<file path="src/rtl/ad9518_spi_writer_if.sv">
// ---------------------------------------------------------------------------
// ad9518_spi_writer_if
// Bundles the control handshake, the LUT read port and the 3-wire SPI pins of
// the AD9518 programming sequencer.
//   start       : one-cycle pulse that begins a programming run
//   lut_index   : LUT address driven by the sequencer
//   lut_data    : combinational LUT word {pad, addr[15:0], data[7:0]}
//   spi_cs_n    : chip select, active low
//   spi_sclk    : SPI clock, idles low
//   spi_sdio_o  : serial data out, MSB first
//   spi_sdio_oe : SDIO output enable
//   spi_sdio_i  : SDIO input (lock-poll reads only)
//   busy/done   : run status
//   error       : lock-poll timeout
// Modports: master = the sequencer, slave = its environment (LUT, pins, host).
// ---------------------------------------------------------------------------
interface ad9518_spi_writer_if;
   logic        start;
   logic [9:0]  lut_index;
   logic [24:0] lut_data;
   logic        spi_cs_n;
   logic        spi_sclk;
   logic        spi_sdio_o;
   logic        spi_sdio_oe;
   logic        spi_sdio_i;
   logic        busy;
   logic        done;
   logic        error;

   modport master (
      input  start, lut_data, spi_sdio_i,
      output lut_index, spi_cs_n, spi_sclk, spi_sdio_o, spi_sdio_oe,
             busy, done, error
   );

   modport slave (
      output start, lut_data, spi_sdio_i,
      input  lut_index, spi_cs_n, spi_sclk, spi_sdio_o, spi_sdio_oe,
             busy, done, error
   );
endinterface

</file>
<file path="src/rtl/ad9518_spi_writer.sv">
// ---------------------------------------------------------------------------
// ad9518_spi_writer
// Walks the AD9518 register LUT from index 0 and sends every entry as a
// 24-bit single-byte SPI write (mode 0, MSB first) until the 24'hFFFFFF
// terminator, inserting settle time after soft reset (addr 0x000) and after a
// VCO calibration request (addr 0x018, data bit0 set).
// Ports:
//   clk   : system clock
//   rst_n : asynchronous active-low reset
//   bus   : ad9518_spi_writer_if.master (handshake, LUT port, SPI pins)
// Optional feature: define AD9518_LOCK_WAIT_EN to poll register 0x01F for
// digital lock after the table, retrying up to LOCK_TRIES times and flagging
// error on timeout. Without it no reads happen and error stays low.
// ---------------------------------------------------------------------------
module ad9518_spi_writer #(
   parameter int CLK_DIV     = 4,
   parameter int GAP_CYCLES  = 8,
   parameter int RESET_WAIT  = 1000,
   parameter int VCOCAL_WAIT = 50000,
   parameter int LOCK_TRIES  = 16
) (
   input logic                 clk,
   input logic                 rst_n,
   ad9518_spi_writer_if.master bus
);

   localparam int DIV_W    = $clog2(CLK_DIV + 2);
   localparam int GAP_W    = $clog2(GAP_CYCLES + 2);
   localparam int WAIT_MAX = (RESET_WAIT > VCOCAL_WAIT) ? RESET_WAIT : VCOCAL_WAIT;
   localparam int WAIT_W   = $clog2(WAIT_MAX + 2);

   typedef enum logic [2:0] {
      ST_IDLE, ST_FETCH, ST_SHIFT, ST_GAP, ST_WAIT, ST_LOCK, ST_FINISH
   } state_t;

   state_t              state_q;
   logic [9:0]          lutIndex_q;
   logic [23:0]         shift_q;
   logic [DIV_W-1:0]    divCnt_q;
   logic [5:0]          halfCnt_q;
   logic [GAP_W-1:0]    gapCnt_q;
   logic [WAIT_W-1:0]   waitCnt_q;
   logic                csN_q;
   logic                sclk_q;
   logic                sdo_q;
   logic                sdoOe_q;
   logic                busy_q;
   logic                done_q;
   logic                waitReset_q;
   logic                waitVco_q;
`ifdef AD9518_LOCK_WAIT_EN
   localparam int TRY_W = $clog2(LOCK_TRIES + 2);
   logic                isRead_q;
   logic                rxBit_q;
   logic [TRY_W-1:0]    lockTries_q;
   logic                error_q;
`endif

   // Pad bit of the LUT word is never used; in the default build neither is SDIO input.
   logic unusedBits;
   assign unusedBits = ^{bus.lut_data[24], bus.spi_sdio_i};

   // Sequencer FSM. Each frame holds CS_n low for 49 SCLK half-periods: 48
   // half-periods of data plus one half-period of hold after the last fall.
   // halfCnt_q counts completed half-periods; entering an odd one raises SCLK,
   // entering an even one lowers it and presents the next bit.
   always_ff @(posedge clk or negedge rst_n) begin
      if (!rst_n) begin
         state_q     <= ST_IDLE;
         lutIndex_q  <= '0;
         shift_q     <= '0;
         divCnt_q    <= '0;
         halfCnt_q   <= '0;
         gapCnt_q    <= '0;
         waitCnt_q   <= '0;
         csN_q       <= 1'b1;
         sclk_q      <= 1'b0;
         sdo_q       <= 1'b0;
         sdoOe_q     <= 1'b0;
         busy_q      <= 1'b0;
         done_q      <= 1'b0;
         waitReset_q <= 1'b0;
         waitVco_q   <= 1'b0;
`ifdef AD9518_LOCK_WAIT_EN
         isRead_q    <= 1'b0;
         rxBit_q     <= 1'b0;
         lockTries_q <= '0;
         error_q     <= 1'b0;
`endif
      end else begin
         case (state_q)
            ST_IDLE: begin
               if (bus.start) begin
                  lutIndex_q <= '0;
                  busy_q     <= 1'b1;
                  done_q     <= 1'b0;
                  state_q    <= ST_FETCH;
`ifdef AD9518_LOCK_WAIT_EN
                  isRead_q    <= 1'b0;
                  lockTries_q <= '0;
                  error_q     <= 1'b0;
`endif
               end
            end

            ST_FETCH: begin
               if (bus.lut_data[23:0] == 24'hFFFFFF) begin
`ifdef AD9518_LOCK_WAIT_EN
                  state_q <= ST_LOCK;
`else
                  busy_q  <= 1'b0;
                  done_q  <= 1'b1;
                  state_q <= ST_FINISH;
`endif
               end else begin
                  // Write of one byte; the upper three address bits are dropped.
                  shift_q     <= {3'b000, bus.lut_data[20:0]};
                  waitReset_q <= (bus.lut_data[20:8] == 13'h0000);
                  waitVco_q   <= (bus.lut_data[20:8] == 13'h0018) && bus.lut_data[0];
                  csN_q       <= 1'b0;
                  sclk_q      <= 1'b0;
                  sdo_q       <= 1'b0;
                  sdoOe_q     <= 1'b1;
                  divCnt_q    <= '0;
                  halfCnt_q   <= '0;
                  state_q     <= ST_SHIFT;
               end
            end

`ifdef AD9518_LOCK_WAIT_EN
            ST_LOCK: begin
               // Read instruction for register 0x01F followed by 8 input bits.
               isRead_q  <= 1'b1;
               shift_q   <= {1'b1, 2'b00, 13'h001F, 8'h00};
               csN_q     <= 1'b0;
               sclk_q    <= 1'b0;
               sdo_q     <= 1'b1;
               sdoOe_q   <= 1'b1;
               divCnt_q  <= '0;
               halfCnt_q <= '0;
               state_q   <= ST_SHIFT;
            end
`endif

            ST_SHIFT: begin
               if (divCnt_q != DIV_W'(CLK_DIV - 1)) begin
                  divCnt_q <= divCnt_q + DIV_W'(1);
               end else begin
                  divCnt_q <= '0;
                  if (halfCnt_q == 6'd48) begin
                     csN_q    <= 1'b1;
                     sclk_q   <= 1'b0;
                     sdo_q    <= 1'b0;
                     sdoOe_q  <= 1'b0;
                     gapCnt_q <= '0;
                     state_q  <= ST_GAP;
                  end else begin
                     halfCnt_q <= halfCnt_q + 6'd1;
                     sclk_q    <= ~halfCnt_q[0];
                     if (halfCnt_q[0]) begin
                        shift_q <= {shift_q[22:0], 1'b0};
                        sdo_q   <= shift_q[22];
                     end
`ifdef AD9518_LOCK_WAIT_EN
                     // After the 16th bit the device drives SDIO; only the last
                     // sampled bit (lock detect, bit0) needs to be kept.
                     if (isRead_q && halfCnt_q == 6'd31)
                        sdoOe_q <= 1'b0;
                     if (isRead_q && !halfCnt_q[0] && halfCnt_q >= 6'd32)
                        rxBit_q <= bus.spi_sdio_i;
`endif
                  end
               end
            end

            ST_GAP: begin
               if (gapCnt_q != GAP_W'(GAP_CYCLES)) begin
                  gapCnt_q <= gapCnt_q + GAP_W'(1);
`ifdef AD9518_LOCK_WAIT_EN
               end else if (isRead_q) begin
                  if (rxBit_q) begin
                     busy_q  <= 1'b0;
                     done_q  <= 1'b1;
                     state_q <= ST_FINISH;
                  end else if (lockTries_q == TRY_W'(LOCK_TRIES - 1)) begin
                     busy_q  <= 1'b0;
                     done_q  <= 1'b1;
                     error_q <= 1'b1;
                     state_q <= ST_FINISH;
                  end else begin
                     lockTries_q <= lockTries_q + TRY_W'(1);
                     waitCnt_q   <= WAIT_W'(RESET_WAIT - 1);
                     state_q     <= ST_WAIT;
                  end
`endif
               end else if (lutIndex_q == 10'd1023) begin
`ifdef AD9518_LOCK_WAIT_EN
                  state_q <= ST_LOCK;
`else
                  busy_q  <= 1'b0;
                  done_q  <= 1'b1;
                  state_q <= ST_FINISH;
`endif
               end else begin
                  lutIndex_q <= lutIndex_q + 10'd1;
                  if (waitReset_q) begin
                     waitCnt_q <= WAIT_W'(RESET_WAIT - 1);
                     state_q   <= ST_WAIT;
                  end else if (waitVco_q) begin
                     waitCnt_q <= WAIT_W'(VCOCAL_WAIT - 1);
                     state_q   <= ST_WAIT;
                  end else begin
                     state_q <= ST_FETCH;
                  end
               end
            end

            ST_WAIT: begin
               if (waitCnt_q != '0) begin
                  waitCnt_q <= waitCnt_q - WAIT_W'(1);
               end else begin
`ifdef AD9518_LOCK_WAIT_EN
                  state_q <= isRead_q ? ST_LOCK : ST_FETCH;
`else
                  state_q <= ST_FETCH;
`endif
               end
            end

            ST_FINISH: state_q <= ST_IDLE;

            default: state_q <= ST_IDLE;
         endcase
      end
   end

   assign bus.lut_index   = lutIndex_q;
   assign bus.spi_cs_n    = csN_q;
   assign bus.spi_sclk    = sclk_q;
   assign bus.spi_sdio_o  = sdo_q;
   assign bus.spi_sdio_oe = sdoOe_q;
   assign bus.busy        = busy_q;
   assign bus.done        = done_q;
`ifdef AD9518_LOCK_WAIT_EN
   assign bus.error       = error_q;
`else
   assign bus.error       = 1'b0;
`endif

endmodule
</file>
<file path="src/flat_wrapper.sv">
// flat-port wrapper written by rule: the top's interface ports become plain ports
module ad9518_spi_writer_flat 
#(
   parameter int CLK_DIV     = 4,
   parameter int GAP_CYCLES  = 8,
   parameter int RESET_WAIT  = 1000,
   parameter int VCOCAL_WAIT = 50000,
   parameter int LOCK_TRIES  = 16
)
  (clk, rst_n, bus_start, bus_lut_data, bus_spi_sdio_i, bus_lut_index, bus_spi_cs_n, bus_spi_sclk, bus_spi_sdio_o, bus_spi_sdio_oe, bus_busy, bus_done, bus_error);
  ad9518_spi_writer_if bus_i ();
  input logic clk;
  input logic rst_n;
  input wire logic [$bits(bus_i.start)-1:0] bus_start;
  input wire logic [$bits(bus_i.lut_data)-1:0] bus_lut_data;
  input wire logic [$bits(bus_i.spi_sdio_i)-1:0] bus_spi_sdio_i;
  output wire logic [$bits(bus_i.lut_index)-1:0] bus_lut_index;
  output wire logic [$bits(bus_i.spi_cs_n)-1:0] bus_spi_cs_n;
  output wire logic [$bits(bus_i.spi_sclk)-1:0] bus_spi_sclk;
  output wire logic [$bits(bus_i.spi_sdio_o)-1:0] bus_spi_sdio_o;
  output wire logic [$bits(bus_i.spi_sdio_oe)-1:0] bus_spi_sdio_oe;
  output wire logic [$bits(bus_i.busy)-1:0] bus_busy;
  output wire logic [$bits(bus_i.done)-1:0] bus_done;
  output wire logic [$bits(bus_i.error)-1:0] bus_error;
  assign bus_i.start = bus_start;
  assign bus_i.lut_data = bus_lut_data;
  assign bus_i.spi_sdio_i = bus_spi_sdio_i;
  assign bus_lut_index = bus_i.lut_index;
  assign bus_spi_cs_n = bus_i.spi_cs_n;
  assign bus_spi_sclk = bus_i.spi_sclk;
  assign bus_spi_sdio_o = bus_i.spi_sdio_o;
  assign bus_spi_sdio_oe = bus_i.spi_sdio_oe;
  assign bus_busy = bus_i.busy;
  assign bus_done = bus_i.done;
  assign bus_error = bus_i.error;
  ad9518_spi_writer #(.CLK_DIV(CLK_DIV), .GAP_CYCLES(GAP_CYCLES), .RESET_WAIT(RESET_WAIT), .VCOCAL_WAIT(VCOCAL_WAIT), .LOCK_TRIES(LOCK_TRIES)) u_core (.clk(clk), .rst_n(rst_n), .bus(bus_i));
endmodule
</file>
<file path="config.mk">
export PLATFORM = asap7
export DESIGN_NAME = ad9518_spi_writer_flat
export DESIGN_NICKNAME = d
export VERILOG_FILES = /design/src/rtl/ad9518_spi_writer_if.sv /design/src/rtl/ad9518_spi_writer.sv /design/src/flat_wrapper.sv
export SDC_FILE = /design/constraint.sdc
export NUM_CORES = 1
export LEC_CHECK = 0
export ABC_CLOCK_PERIOD_IN_PS = 280
export BUFFER_PORTS_ARGS = -buffer_cell BUFx2_ASAP7_75t_R
export CORE_ASPECT_RATIO = 0.6
export CORE_MARGIN = 1
export CORE_UTILIZATION = 35
export CORNER = BC
export DETAILED_ROUTE_END_ITERATION = 7
export GPL_TIMING_DRIVEN = 0
export MAX_ROUTING_LAYER = M5
export SYNTH_ARGS = -nofsm -noshare
export SYNTH_HDL_FRONTEND = slang
export SYNTH_SLANG_ARGS = --single-unit
</file>
<file path="constraint.sdc">
# times in ps, capacitances in fF
create_clock -name clk -period 280 [get_ports clk]
set_clock_uncertainty 15 [all_clocks]
set_input_delay 28 -clock clk [delete_from_list [all_inputs] [get_ports clk]]
set_output_delay 28 -clock clk [all_outputs]
set_load 3 [all_outputs]
</file>
### Word level (Yosys, flattened, before mapping)

Cells that the tools add are included.
W data, S select, Z words.

| operators by class | value |
|---|---|
| add/sub/neg operators | 5 |
| bitwise operators | 2 |
| mux-type cells | 61 |
| eq/ne operators | 25 |
| reduce and logical (&&, ||, !) cells | 21 |

Operator list:

| kind | number |
|---|---|
| $mux W23 | 4 |
| $mux W16 | 5 |
| $pmux W23 S2 | 1 |
| $mux W3 | 11 |
| $pmux W16 S2 | 1 |
| $mux W10 | 3 |
| $eq A24 B24 Y1 const B | 1 |
| $pmux W10 S2 | 1 |
| $reduce_and A4 Y1 | 5 |
| $reduce_and A5 Y1 | 4 |
| $mux W1 | 19 |
| $mux W6 | 3 |
| $reduce_bool A16 Y1 | 1 |
| $sub A16 B1 Y16 const B | 1 |
| $pmux W3 S5 | 1 |
| $ne A2 B2 Y1 const B | 7 |
| $eq A13 B5 Y1 const B | 1 |
| $logic_not A13 Y1 | 1 |
| $mux W4 | 3 |
| $ne A2 B1 Y1 const B | 6 |
| $pmux W6 S2 | 1 |
| $add A10 B1 Y10 const B | 1 |
| $eq A10 B10 Y1 const B | 1 |
| $pmux W1 S2 | 4 |
| other kinds (20) | 28 |

| storage, ports and cells | value |
|---|---|
| bits in registers | 73 |

### Longest topological paths before layout

Gate-level depths: netlist of run 1.

| logic depth | value |
|---|---|
| word-level depth | 5 |
| mapped depth | 8 |
| depth with buffers taken out | 5 |

### Worst setup path before layout of run 1

No wires, ideal clock.

| timing path | value |
|---|---|
| kind | register to register |
| start point | register u_core.lutIndex_q[0] (netlist: u_core.bus.lut_index[0]) |
| end point | register u_core.lutIndex_q[4] (netlist: u_core.bus.lut_index[4]) |
| setup slack | 55.1 ps |
| cell stages (with the launch flop) | 6 |
| arrival time | 194.2 ps |
| library setup time | 15.7 ps |
| cell sequence | DFFASRHQNx1 > OR4x1 > OR3x1 > AO21x1 > OA211x2 > OAI22x1 |

| between the ends | value |
|---|---|
| longest elaborated chain between the ends | 4 |
| elaborated cells on any way between the ends | 7 |

Ends and longest elaborated chain:

| element | line | RTL |
|---|---|---|
| from (decl) | ad9518_spi_writer.sv:37 | `logic [9:0] lutIndex_q;` |
| from (signal assigned) | ad9518_spi_writer.sv:205 | `lutIndex_q <= lutIndex_q + 10'd1;` |
| $add A10 B1 Y10 | ad9518_spi_writer.sv:205 |  |
| $mux W10 | ad9518_spi_writer.sv:196 | `end else if (lutIndex_q == 10'd1023) begin` |
| $mux W10 | ad9518_spi_writer.sv:177 | `if (gapCnt_q != GAP_W'(GAP_CYCLES)) begin` |
| $pmux W10 S2 | ad9518_spi_writer.sv:91 | `case (state_q)` |

Parallel ways exist; a longest one is shown, timed or not. The select of a mux whose other input is x is not followed.
A chain may end at the register's enable or synchronous reset.

### Worst setup path in the final report of run 1

| timing path | value |
|---|---|
| start point | register u_core.waitCnt_q[0] |
| end point | register u_core.waitCnt_q[10] |

| between the ends | value |
|---|---|
| longest elaborated chain between the ends | 3 |
| elaborated cells on any way between the ends | 6 |

Ends and longest elaborated chain:

| element | line | RTL |
|---|---|---|
| from (decl) | ad9518_spi_writer.sv:42 | `logic [WAIT_W-1:0] waitCnt_q;` |
| from (signal assigned) | ad9518_spi_writer.sv:207 | `waitCnt_q <= WAIT_W'(RESET_WAIT - 1);` |
| from (signal assigned) | ad9518_spi_writer.sv:210 | `waitCnt_q <= WAIT_W'(VCOCAL_WAIT - 1);` |
| from (signal assigned) | ad9518_spi_writer.sv:220 | `waitCnt_q <= waitCnt_q - WAIT_W'(1);` |
| $sub A16 B1 Y16 or $reduce_bool A16 Y1 (tied branches) | ad9518_spi_writer.sv:220, ad9518_spi_writer.sv:219 |  |
| $mux W16 or $ne A2 B1 Y1 (tied branches) | -- |  |
| $pmux W16 S2 or $reduce_and A5 Y1 (tied branches) | -- |  |

Parallel ways exist; a longest one is shown, timed or not. The select of a mux whose other input is x is not followed.

==> impl_metrics.toml, run 1 <==
[setup_path]
reg2reg_from = "u_core.waitCnt_q[0]$_DFFE_PN0P_"
rr_worst_depth = 5
cp_slowest_cell = "DFFASRHQNx1"
crit_top_cell = "OAI22x1"
r2r-end = "u_core.waitCnt_q[10]$_DFFE_PN0P_"
critPathMaxStageDelay_ps = 58
path_cells = "AND4x1 > AND4x2 > OAI22x1 > OA211x2 > OAI22x1"
ff2ff_setup_slack_ps = 32
arrival_ps = 269
crit_path_start_kind = "flip-flop"
cp_max_fo = 10
critPathRequiredTime_ps = 301
path_class = "reg -> reg"
end_kind = "flip-flop"

[finish]
fillers = 982
register_area_um2 = 27.7
fin_cells = 717
synthToLayoutAreaGrowth_pct = 15.5
antenna_cells = 0
multi_input_area_um2 = 36.9
drive_gt1_share_pct = 33.9
final_nets = 661

[timing]
grt_setup_unrepaired = "false"
layout_setup_ws_ps = 31.6
worstMarginPinSlew_ps = 266
fmax_mhz = 4030
setup_viol = 0
finalHoldViolations = 0
period_needed_ps = 248
hold_ws_ps = 3.82
slew-limit-headroom_pct = 17.0
tns_ps = 0
finalMaxSlewViolations = 0
period_share_pct = 88.7

[worst_hold_path]
hold_start = "bus_lut_data[7]"
holdPathEnd = "u_core.shift_q[7]$_DFFE_PN0P_"
hold_class = "in -> reg"
whs_path_depth = 4

[place]
place_ws_ps = 37.7
port-buffer-count = 42
dp_hpwl_um = 1130
gp_congestion = 0.603
place_inst = 691

[global_routing]
busiest_layer = "M2"
m4_usage_pct = 2.54
grt_max_degree = 74
grt_use_m2_pct = 19.3
m3_usage_pct = 13.1
grt.total_usage_pct = 9.56
grt_pass1_vias = 4816
grt_pass1_wl_um = 2480
grt_overflow = 0

[cts]
cts_tree = "done"
cts_resized = 0
cts.sink_count = 73
clk_latency_ps = 49
cts.clk_slew.worst_paths_ps = 20
numCtsBuffers = 9
htree_levels = 3
postCtsSetupRepairBufs = 0
cts_buffer_depth = 2
cts-root-buf = "BUFx4"
postCtsHoldBufs = 10

[synthesis]
syn-cell-area_um2 = 70.0
synth_seq_cells = 73
synth_cell_type_count = 39
async_flop_share_pct = 100
ys_warn_count = 1
yosys_most_used_dff = "DFFASRHQNx1"
yosysSeqAreaShare_pct = 39.5
synthTopCellsByCount = "73 x DFFASRHQNx1, 61 x INVx1, 42 x AO21x1"
syn_area_per_cell_um2 = 0.141
yosysMostFrequentCell = "DFFASRHQNx1"
synth.top_cell.area_share_pct = 39.5
syn_inst = 497
ys_top_cells_by_area = "DFFASRHQNx1 40%, AO31x2 7.0%, AO21x1 5.3%"
yosys.area.top_type = "DFFASRHQNx1"

[status]
outcome = "finished clean"

[power_and_ir_drop]
total_power_mw = 2.03
ir_drop_v = 0.00592
power_density_nw_per_um2 = 25100
p_leak_nw = 39.5

[run]
cap_violations = 0

[floorplan]
die_area_um2 = 262
die_w_um = 20.3
die_h_um = 13.0
row_count = 40
core_area_um2 = 197
initial_core_util_pct = 35.6
io-pin-count = 46

[drt]
first_iter_violations = 144
dr.pass1.iters = 4
ant_nets = 0
wl_per_cell_um = 2.15
routed_wl_um = 1540
post_drt_via_cell_ratio = 7.35
drc_errors = 0
routed-via-count = 5270
==> worst max path at each step <==
stage | start | to | slack [ps] | cells after the start
2_1_floorplan | u_core.bus.lut_index[0]$_DFFE_PN0P_ | u_core.bus.lut_index[4]$_DFFE_PN0P_ | 55 | 5
6_report | u_core.waitCnt_q[0]$_DFFE_PN0P_ | u_core.waitCnt_q[10]$_DFFE_PN0P_ | 32 | 5
5_1_grt | u_core.waitCnt_q[0]$_DFFE_PN0P_ | u_core.waitCnt_q[10]$_DFFE_PN0P_ | 25 | 5
3_5_place_dp | u_core.waitCnt_q[0]$_DFFE_PN0P_ | u_core.waitCnt_q[10]$_DFFE_PN0P_ | 38 | 5
3_3_place_gp | u_core.waitCnt_q[0]$_DFFE_PN0P_ | u_core.waitCnt_q[10]$_DFFE_PN0P_ | 36 | 5
4_1_cts | u_core.waitCnt_q[0]$_DFFE_PN0P_ | u_core.waitCnt_q[10]$_DFFE_PN0P_ | 34 | 5
==> cell usage in the layout (no fill, tap or decap), types with 5 or more instances in the layout <==
| cell type | count |
|---|---|
| NOR2x1 | 12 |
| INVx1 | 61 |
| OA21x2 | 32 |
| OR4x1 | 12 |
| DFFASRHQNx1 | 73 |
| AOI21x1 | 13 |
| AO31x2 | 21 |
| NAND2x1 | 15 |
| OR3x1 | 20 |
| OR2x2 | 7 |
| BUFx3 | 8 |
| OAI21x1 | 23 |
| AO21x1 | 42 |
| AND2x2 | 31 |
| OA211x2 | 12 |
| OAI22x1 | 7 |
| AND3x1 | 21 |
| BUFx2 | 74 |
| BUFx4 | 9 |
| AND5x1 | 5 |
| AND4x1 | 24 |
| TIEHIx1 | 73 |
| INVx4 | 5 |
==> routing by layer <==
metal  wire (um)  share of wire (%)  vias up
M1             -                  -     1971
M2           700                 45     3007
M3           681                 44      272
M4           140                9.1       20
M5            17                1.1        0
M6             0                  0        0
M7             0                  0        -
==> final cells by class <==
type,count,area share [%]
well taps,80,2.89
tie cells,74,4.00
clock buffers,10,1.35
inverters,63,3.44
clock inverters,6,0.631
multi-input cells,327,45.6
flip-flops and latches,73,34.2
plain buffers,32,3.17
repair buffers,52,4.69
==> metrics by stage <==
step,utilization [%],area (um2)
detailed placement,39.9,78.5
CTS,41.1,80.8
global placement,39.9,78.5
global route,41.1,80.8
floorplan,-,73.1
finish,41.1,80.8
==> power by group <==
| group | leakage [nW] | switching, mW | internal (mW) |
|---|---|---|---|
| logic | 30.0 | 0.625 | 0.540 |
| clock network | 1.21 | 0.156 | 0.106 |
| registers | 8.27 | 0.0835 | 0.517 |
==> cells by family after synthesis <==
family	count (synthesis)	synth area share, %
AO/OA/AOI/OAI	165	29.7
AND/OR/NAND/NOR	162	23.0
buffers and inverters	95	7.65
flip-flops	73	39.5
other	2	0.125
==> flip-flops by register name, indices dropped and copies added (netlist names) <==
signal,count
u_core.bus.spi_cs_n,1
u_core.waitVco_q,1
u_core.gapCnt_q,4
u_core.waitReset_q,1
u_core.divCnt_q,3
u_core.bus.spi_sclk,1
u_core.waitCnt_q,16
u_core.bus.busy,1
u_core.bus.spi_sdio_o,1
u_core.bus.spi_sdio_oe,1
u_core.bus.done,1
u_core.bus.lut_index,10
u_core.shift_q,23
u_core.state_q,3
u_core.halfCnt_q,6
==> critical path, delay by kind of cell (launching register included) <==
kind	cells	cell delay (ps)
AO/OA/AOI/OAI	3	85
flip-flops	1	58
AND/OR/NAND/NOR	2	74
Note: power is estimated with default switching activity, not from simulation.
==> inputs of run 2 (changes only) <==
--- a/config.mk
+++ b/config.mk
@@ -5,6 +5,7 @@
 export SDC_FILE = /design/constraint.sdc
 export NUM_CORES = 1
 export LEC_CHECK = 0
+export ABC_AREA = 1
 export ABC_CLOCK_PERIOD_IN_PS = 280
 export BUFFER_PORTS_ARGS = -buffer_cell BUFx2_ASAP7_75t_R
 export CORE_ASPECT_RATIO = 0.6
==> impl_metrics.toml, run 2 <==
[status]
outcome = "finished, violations left"
violations = "negative hold slack"

[floorplan]
row_count = 42
die_h_um = 13.7
io-pin-count = 46
core_area_um2 = 220
initial_core_util_pct = 36.1
die_w_um = 21.4
die_area_um2 = 293

[power_and_ir_drop]
power_density_nw_per_um2 = 6640
p_leak_nw = 54.1
ir_drop_v = 0.00317

[timing]
period_needed_ps = 273
worstMarginPinSlew_ps = 309
slew-limit-headroom_pct = 3.33
finalHoldViolations = 1
period_share_pct = 97.4
fmax_mhz = 3670
grt_setup_unrepaired = "false"
finalMaxSlewViolations = 0
hold_ws_ps = -5.37
setup_viol = 0
tns_ps = 0
layout_setup_ws_ps = 7.22

[finish]
synthToLayoutAreaGrowth_pct = 14.0
register_area_um2 = 27.7
fin_area_um2 = 90.3
drive_gt1_share_pct = 21.3
largest-register = "u_core.shift_q"
final_nets = 767
fillers = 1089
antenna_cells = 0
mostFrequentLayoutCells = "103 x NAND2x1, 80 x INVx1, 73 x DFFASRHQNx1, 73 x TIEHIx1, 69 x NOR2x1"
layout_commonest_cell = "NAND2x1"
largest_register_ffs = 23
multi_input_area_um2 = 44.5
final_util_pct = 41.1

[setup_path]
end_kind = "flip-flop"
r2r-end = "u_core.waitCnt_q[6]$_DFFE_PN0P_"
critPathRequiredTime_ps = 299
path_cells = "INVx4 > NOR2x2 > NAND2x2 > INVx3 > AND3x1 > NOR2x2 > OAI21x1 > BUFx12f > AOI22x1"
cp_max_fo = 10
crit_top_cell = "NOR2x2"
crit_path_start_kind = "flip-flop"
reg2reg_from = "u_core.state_q[2]$_DFFE_PN0P_"
arrival_ps = 292
rr_worst_depth = 9
ff2ff_setup_slack_ps = 7
critPathMaxStageDelay_ps = 64
cp_slowest_cell = "DFFASRHQNx1"
path_class = "reg -> reg"

[synthesis]
synthTopCellsByCount = "103 x NAND2x1, 80 x INVx1, 73 x DFFASRHQNx1"
ys_warn_count = 1
yosysMostFrequentCell = "NAND2x1"
yosys_most_used_dff = "DFFASRHQNx1"
synth_cell_type_count = 36
async_flop_share_pct = 100
syn_inst = 600
yosysSeqAreaShare_pct = 34.9
syn_area_per_cell_um2 = 0.132
syn-cell-area_um2 = 79.3
synth.top_cell.area_share_pct = 34.9
yosys.area.top_type = "DFFASRHQNx1"
ys_top_cells_by_area = "DFFASRHQNx1 35%, NAND2x1 11%, OAI21x1 9.7%"
synth_seq_cells = 73

[place]
port-buffer-count = 42
dp_hpwl_um = 1200
place_area_um2 = 87.9
gp_congestion = 0.601
place_ws_ps = 16.1

[drt]
post_drt_via_cell_ratio = 6.58
wl_m3_um = 660
first_iter_violations = 94
wl_per_cell_um = 1.90
drc_errors = 0
routed-via-count = 5437
routed_wl_um = 1570
wl_m2_um = 747
dr.pass1.iters = 2
m4_wirelength_um = 118
ant_nets = 0

[global_routing]
grt_pass1_wl_um = 2550
m4_usage_pct = 2.00
grt_overflow = 0
m3_usage_pct = 11.8
grt.total_usage_pct = 8.91
grt_max_degree = 74
busiest_layer = "M2"
grt_use_m2_pct = 18.3
grt_pass1_vias = 5177

[worst_hold_path]
hold_class = "in -> async"

[cts]
cts.sink_count = 73
cts_tree = "done"
htree_levels = 3
cts_resized = 0
cts.clk_slew.worst_paths_ps = 19
numCtsBuffers = 9
cts-root-buf = "BUFx4"
clk_latency_ps = 49
cts_buffer_depth = 2

[run]
cap_violations = 0
run 2: per-stage QoR:
step	cells	power, mW
3_3_place_gp	798	0.354
3_5_place_dp	798	0.355
4_1_cts	825	0.605
2_1_floorplan	672	0.328
6_report	826	0.600
5_1_grt	826	0.623
run 2: kinds of logic (layout without fill, tap and decap cells):
family                 after synthesis  after routing  synth area share, %
AO/OA/AOI/OAI                      141            141                 19.2
buffers and inverters              112            182                 8.79
AND/OR/NAND/NOR                    268            268                 36.2
XOR/XNOR                             4              4                0.809
flip-flops                          73             73                 34.9
other                                2             74                0.110
run 2: final cells by class:
cell class,instances,area share (%)
Multi-Input combinational cell,413,49.3
Sequential cell,73,30.6
Inverter,88,4.52
Timing Repair Buffer,55,4.44
Tie cell,74,3.58
Buffer,24,3.20
Tap cell,84,2.71
Clock buffer,10,1.21
Clock inverter,5,0.420
run 2: report_power, final:
| part | total [mW] | switching [mW] | internal, mW |
|---|---|---|---|
| clock | 0.249 | 0.147 | 0.102 |
| sequential | 0.278 | 0.00383 | 0.274 |
| combinational | 0.0738 | 0.0465 | 0.0273 |
| total | 0.600 | 0.197 | 0.403 |
run 2: worst max path at each step:
| stage | from | to | slack, ps | depth (start not counted) |
|---|---|---|---|---|
| final | u_core.state_q[2]$_DFFE_PN0P_ | u_core.waitCnt_q[6]$_DFFE_PN0P_ | 7 | 9 |
| after global routing | u_core.state_q[2]$_DFFE_PN0P_ | u_core.waitCnt_q[3]$_DFFE_PN0P_ | 0.7 | 9 |
| after CTS | u_core.state_q[2]$_DFFE_PN0P_ | u_core.waitCnt_q[4]$_DFFE_PN0P_ | 12 | 9 |
| after detailed placement | u_core.state_q[2]$_DFFE_PN0P_ | u_core.waitCnt_q[3]$_DFFE_PN0P_ | 16 | 9 |
| after global placement | u_core.state_q[2]$_DFFE_PN0P_ | u_core.waitCnt_q[4]$_DFFE_PN0P_ | 17 | 9 |
| after floorplan | u_core.state_q[2]$_DFFE_PN0P_ | u_core.waitCnt_q[9]$_DFFE_PN0P_ | 39 | 9 |
run 2: routing by layer:
metal / part of all wire, % / vias to the layer above
M1: - / 2101
M2: 48 / 3047
M3: 42 / 250
M4: 7.5 / 39
M5: 2.5 / 0
M6: 0 / 0
M7: 0 / -
run 2: repair_timing:
| action | 4_1_cts | 5_1_grt |
|---|---|---|
| endpoints found under the hold margin | 12 | 1 |
| hold buffers | 12 | 1 |
| setup buffers | 0 | 0 |
run 2: worst max-delay path, delay by kind of cell (launching register included):
kind                   cells  cell delay [ps]
AO/OA/AOI/OAI              2               43
buffers and inverters      3               60
flip-flops                 1               64
AND/OR/NAND/NOR            4               66
==> inputs of run 3 (changes only) <==
--- a/config.mk
+++ b/config.mk
@@ -13,7 +13,6 @@
 export CORE_UTILIZATION = 35
 export CORNER = BC
 export DETAILED_ROUTE_END_ITERATION = 7
-export GPL_TIMING_DRIVEN = 0
 export MAX_ROUTING_LAYER = M5
 export SYNTH_ARGS = -nofsm -noshare
 export SYNTH_HDL_FRONTEND = slang
==> impl_metrics.toml, run 3 (synthesis results as in run 2) <==
[setup_path]
path_class = "reg -> reg"
cp_max_fo = 14
cp_slowest_cell = "DFFASRHQNx1"
arrival_ps = 292
crit_top_cell = "NOR2x2"
path_cells = "INVx4 > NOR2x2 > NAND2x2 > NOR2x1 > NOR2x2 > INVx2 > AOI21x1 > BUFx3 > NAND2x1 > OAI21x1"
cp_top_family = "simple AND/OR/NAND/NOR gates"
crit_path_start_kind = "flip-flop"
critPathBufInv = 3
critPathMaxStageDelay_ps = 70
end_kind = "flip-flop"
critPathRequiredTime_ps = 300

[power_and_ir_drop]
p_leak_nw = 52.9
p_seq_share_pct = 42.0
power_density_nw_per_um2 = 7320
p_int_mw = 0.460
power_frac_clock_pct = 46.5
ir_drop_v = 0.00298
power_frac_comb_pct = 11.5
p_sw_mw = 0.199
power_switching_share_pct = 30.1

[finish]
fin_area_um2 = 90.0
layout_commonest_cell = "NAND2x1"
mostFrequentLayoutCells = "103 x NAND2x1, 80 x INVx1, 73 x DFFASRHQNx1, 73 x TIEHIx1, 69 x NOR2x1"
largest_register_ffs = 23
final_nets = 762
synthToLayoutAreaGrowth_pct = 13.6
drive_gt1_share_pct = 20.9
antenna_cells = 0
largest-register = "u_core.shift_q"

[floorplan]
core_area_um2 = 220
die_w_um = 21.4
die_area_um2 = 293
initial_core_util_pct = 36.1
die_h_um = 13.7
io-pin-count = 46
row_count = 42

[timing]
slew-limit-headroom_pct = 73.3
setup_viol = 0
period_needed_ps = 273
worstMarginPinSlew_ps = 85.4
grt_setup_unrepaired = "false"
finalHoldViolations = 0
layout_setup_ws_ps = 7.16
tns_ps = 0
period_share_pct = 97.4
finalMaxSlewViolations = 0
fmax_mhz = 3670

[drt]
wl_per_cell_um = 1.84
routed_wl_um = 1510
routed-via-count = 5354
ant_nets = 0
drc_errors = 0
first_iter_violations = 148
dr.pass1.iters = 3
post_drt_via_cell_ratio = 6.51

[cts]
cts.clk_slew.worst_paths_ps = 19
numCtsBuffers = 9
clk_latency_ps = 49
cts.sink_count = 73
cts_buffer_depth = 2
cts-root-buf = "BUFx4"
htree_levels = 3
postCtsSetupRepairBufs = 0
cts_tree = "done"
cts_resized = 0

[status]
outcome = "finished clean"

[run]
cap_violations = 0

[place]
port-buffer-count = 42
gp_congestion = 0.579
place_area_um2 = 87.1
place_ws_ps = 15.4
dp_hpwl_um = 1140

[global_routing]
grt_pass1_wl_um = 2470
grt_max_degree = 43
grt_pass1_vias = 4890
grt.total_usage_pct = 8.71
grt_overflow = 0

[worst_hold_path]
hold_class = "in -> reg"
==> run 3: cell count changes in the layout (fill, tap and decap cells not counted), sizes merged <==
cell  delta
INV      -2
BUF      -2
==> run 3: final timing paths <==
path	cells past startpoint	end	from	slack [ps]
max	10	u_core.halfCnt_q[4]$_DFFE_PN0P_	u_core.state_q[0]$_DFFE_PN0P_	7
min	4	u_core.shift_q[5]$_DFFE_PN0P_	bus_lut_data[5]	2
max reg2reg	10	u_core.halfCnt_q[4]$_DFFE_PN0P_	u_core.state_q[0]$_DFFE_PN0P_	7
min reg2reg	1	u_core.bus.spi_cs_n$_DFFE_PN1P_	u_core.bus.spi_cs_n$_DFFE_PN1P_	24
max in group asynchronous	5	u_core.waitCnt_q[3]$_DFFE_PN0P_	rst_n	197
min in group asynchronous	5	u_core.bus.spi_cs_n$_DFFE_PN1P_	rst_n	14
==> run 3: worst register-to-register path: cells and delay by family, from the launching register on <==
family	cells	stage delay, ps
buffers and inverters	3	55
flip-flops	1	70
AND/OR/NAND/NOR	5	98
AO/OA/AOI/OAI	2	20
==> run 3: routing by layer <==
metal | share of wire, % | vias up | wire length [um] | global-route usage (%)
M1 | - | 2090 | - | -
M2 | 48 | 2984 | 722 | 18.2
M3 | 42 | 246 | 635 | 11.4
M4 | 7.9 | 34 | 119 | 1.95
M5 | 2.2 | 0 | 33 | 1.26
M6 | 0 | 0 | 0 | -
M7 | 0 | - | 0 | -
==> run 3: metrics by stage <==
stage / instances / power, mW / hold slack (ps) / util (%)
finish: 822 / 0.659 / 2.31 / 40.9
global route: 822 / 0.681 / 1.19 / 40.9
CTS: 822 / 0.665 / 0.329 / 40.9
detailed placement: 792 / 0.356 / 24.0 / 39.6
global placement: 792 / 0.355 / 23.6 / 39.6
floorplan: 672 / 0.328 / -12.8 / -
==> run 3: final cells by class <==
type | count | area (um2)
clock buffers | 13 | 1.69
tie cells | 74 | 3.24
multi-input cells | 413 | 44.5
inverters | 88 | 4.08
flip-flops and latches | 73 | 27.7
well taps | 84 | 2.45
fillers | 1110 | 130
clock inverters | 3 | 0.233
repair buffers | 74 | 6.12
==> run 3: repair_timing <==
item / 4_1_cts / 5_1_grt
hold buffers: 14 / 0
endpoints found under the setup margin: 0 / 0
hold endpoints to repair: 32 / 0
==> run 3: power by group through the flow <==
stage	registers, mW	clock network (mW)	logic [mW]
after CTS	0.277	0.312	0.0759
after global routing	0.277	0.324	0.0805
after floorplan	0.284	0	0.0442
after global placement	0.284	0	0.0706
final	0.277	0.306	0.0756
after detailed placement	0.284	0	0.0711
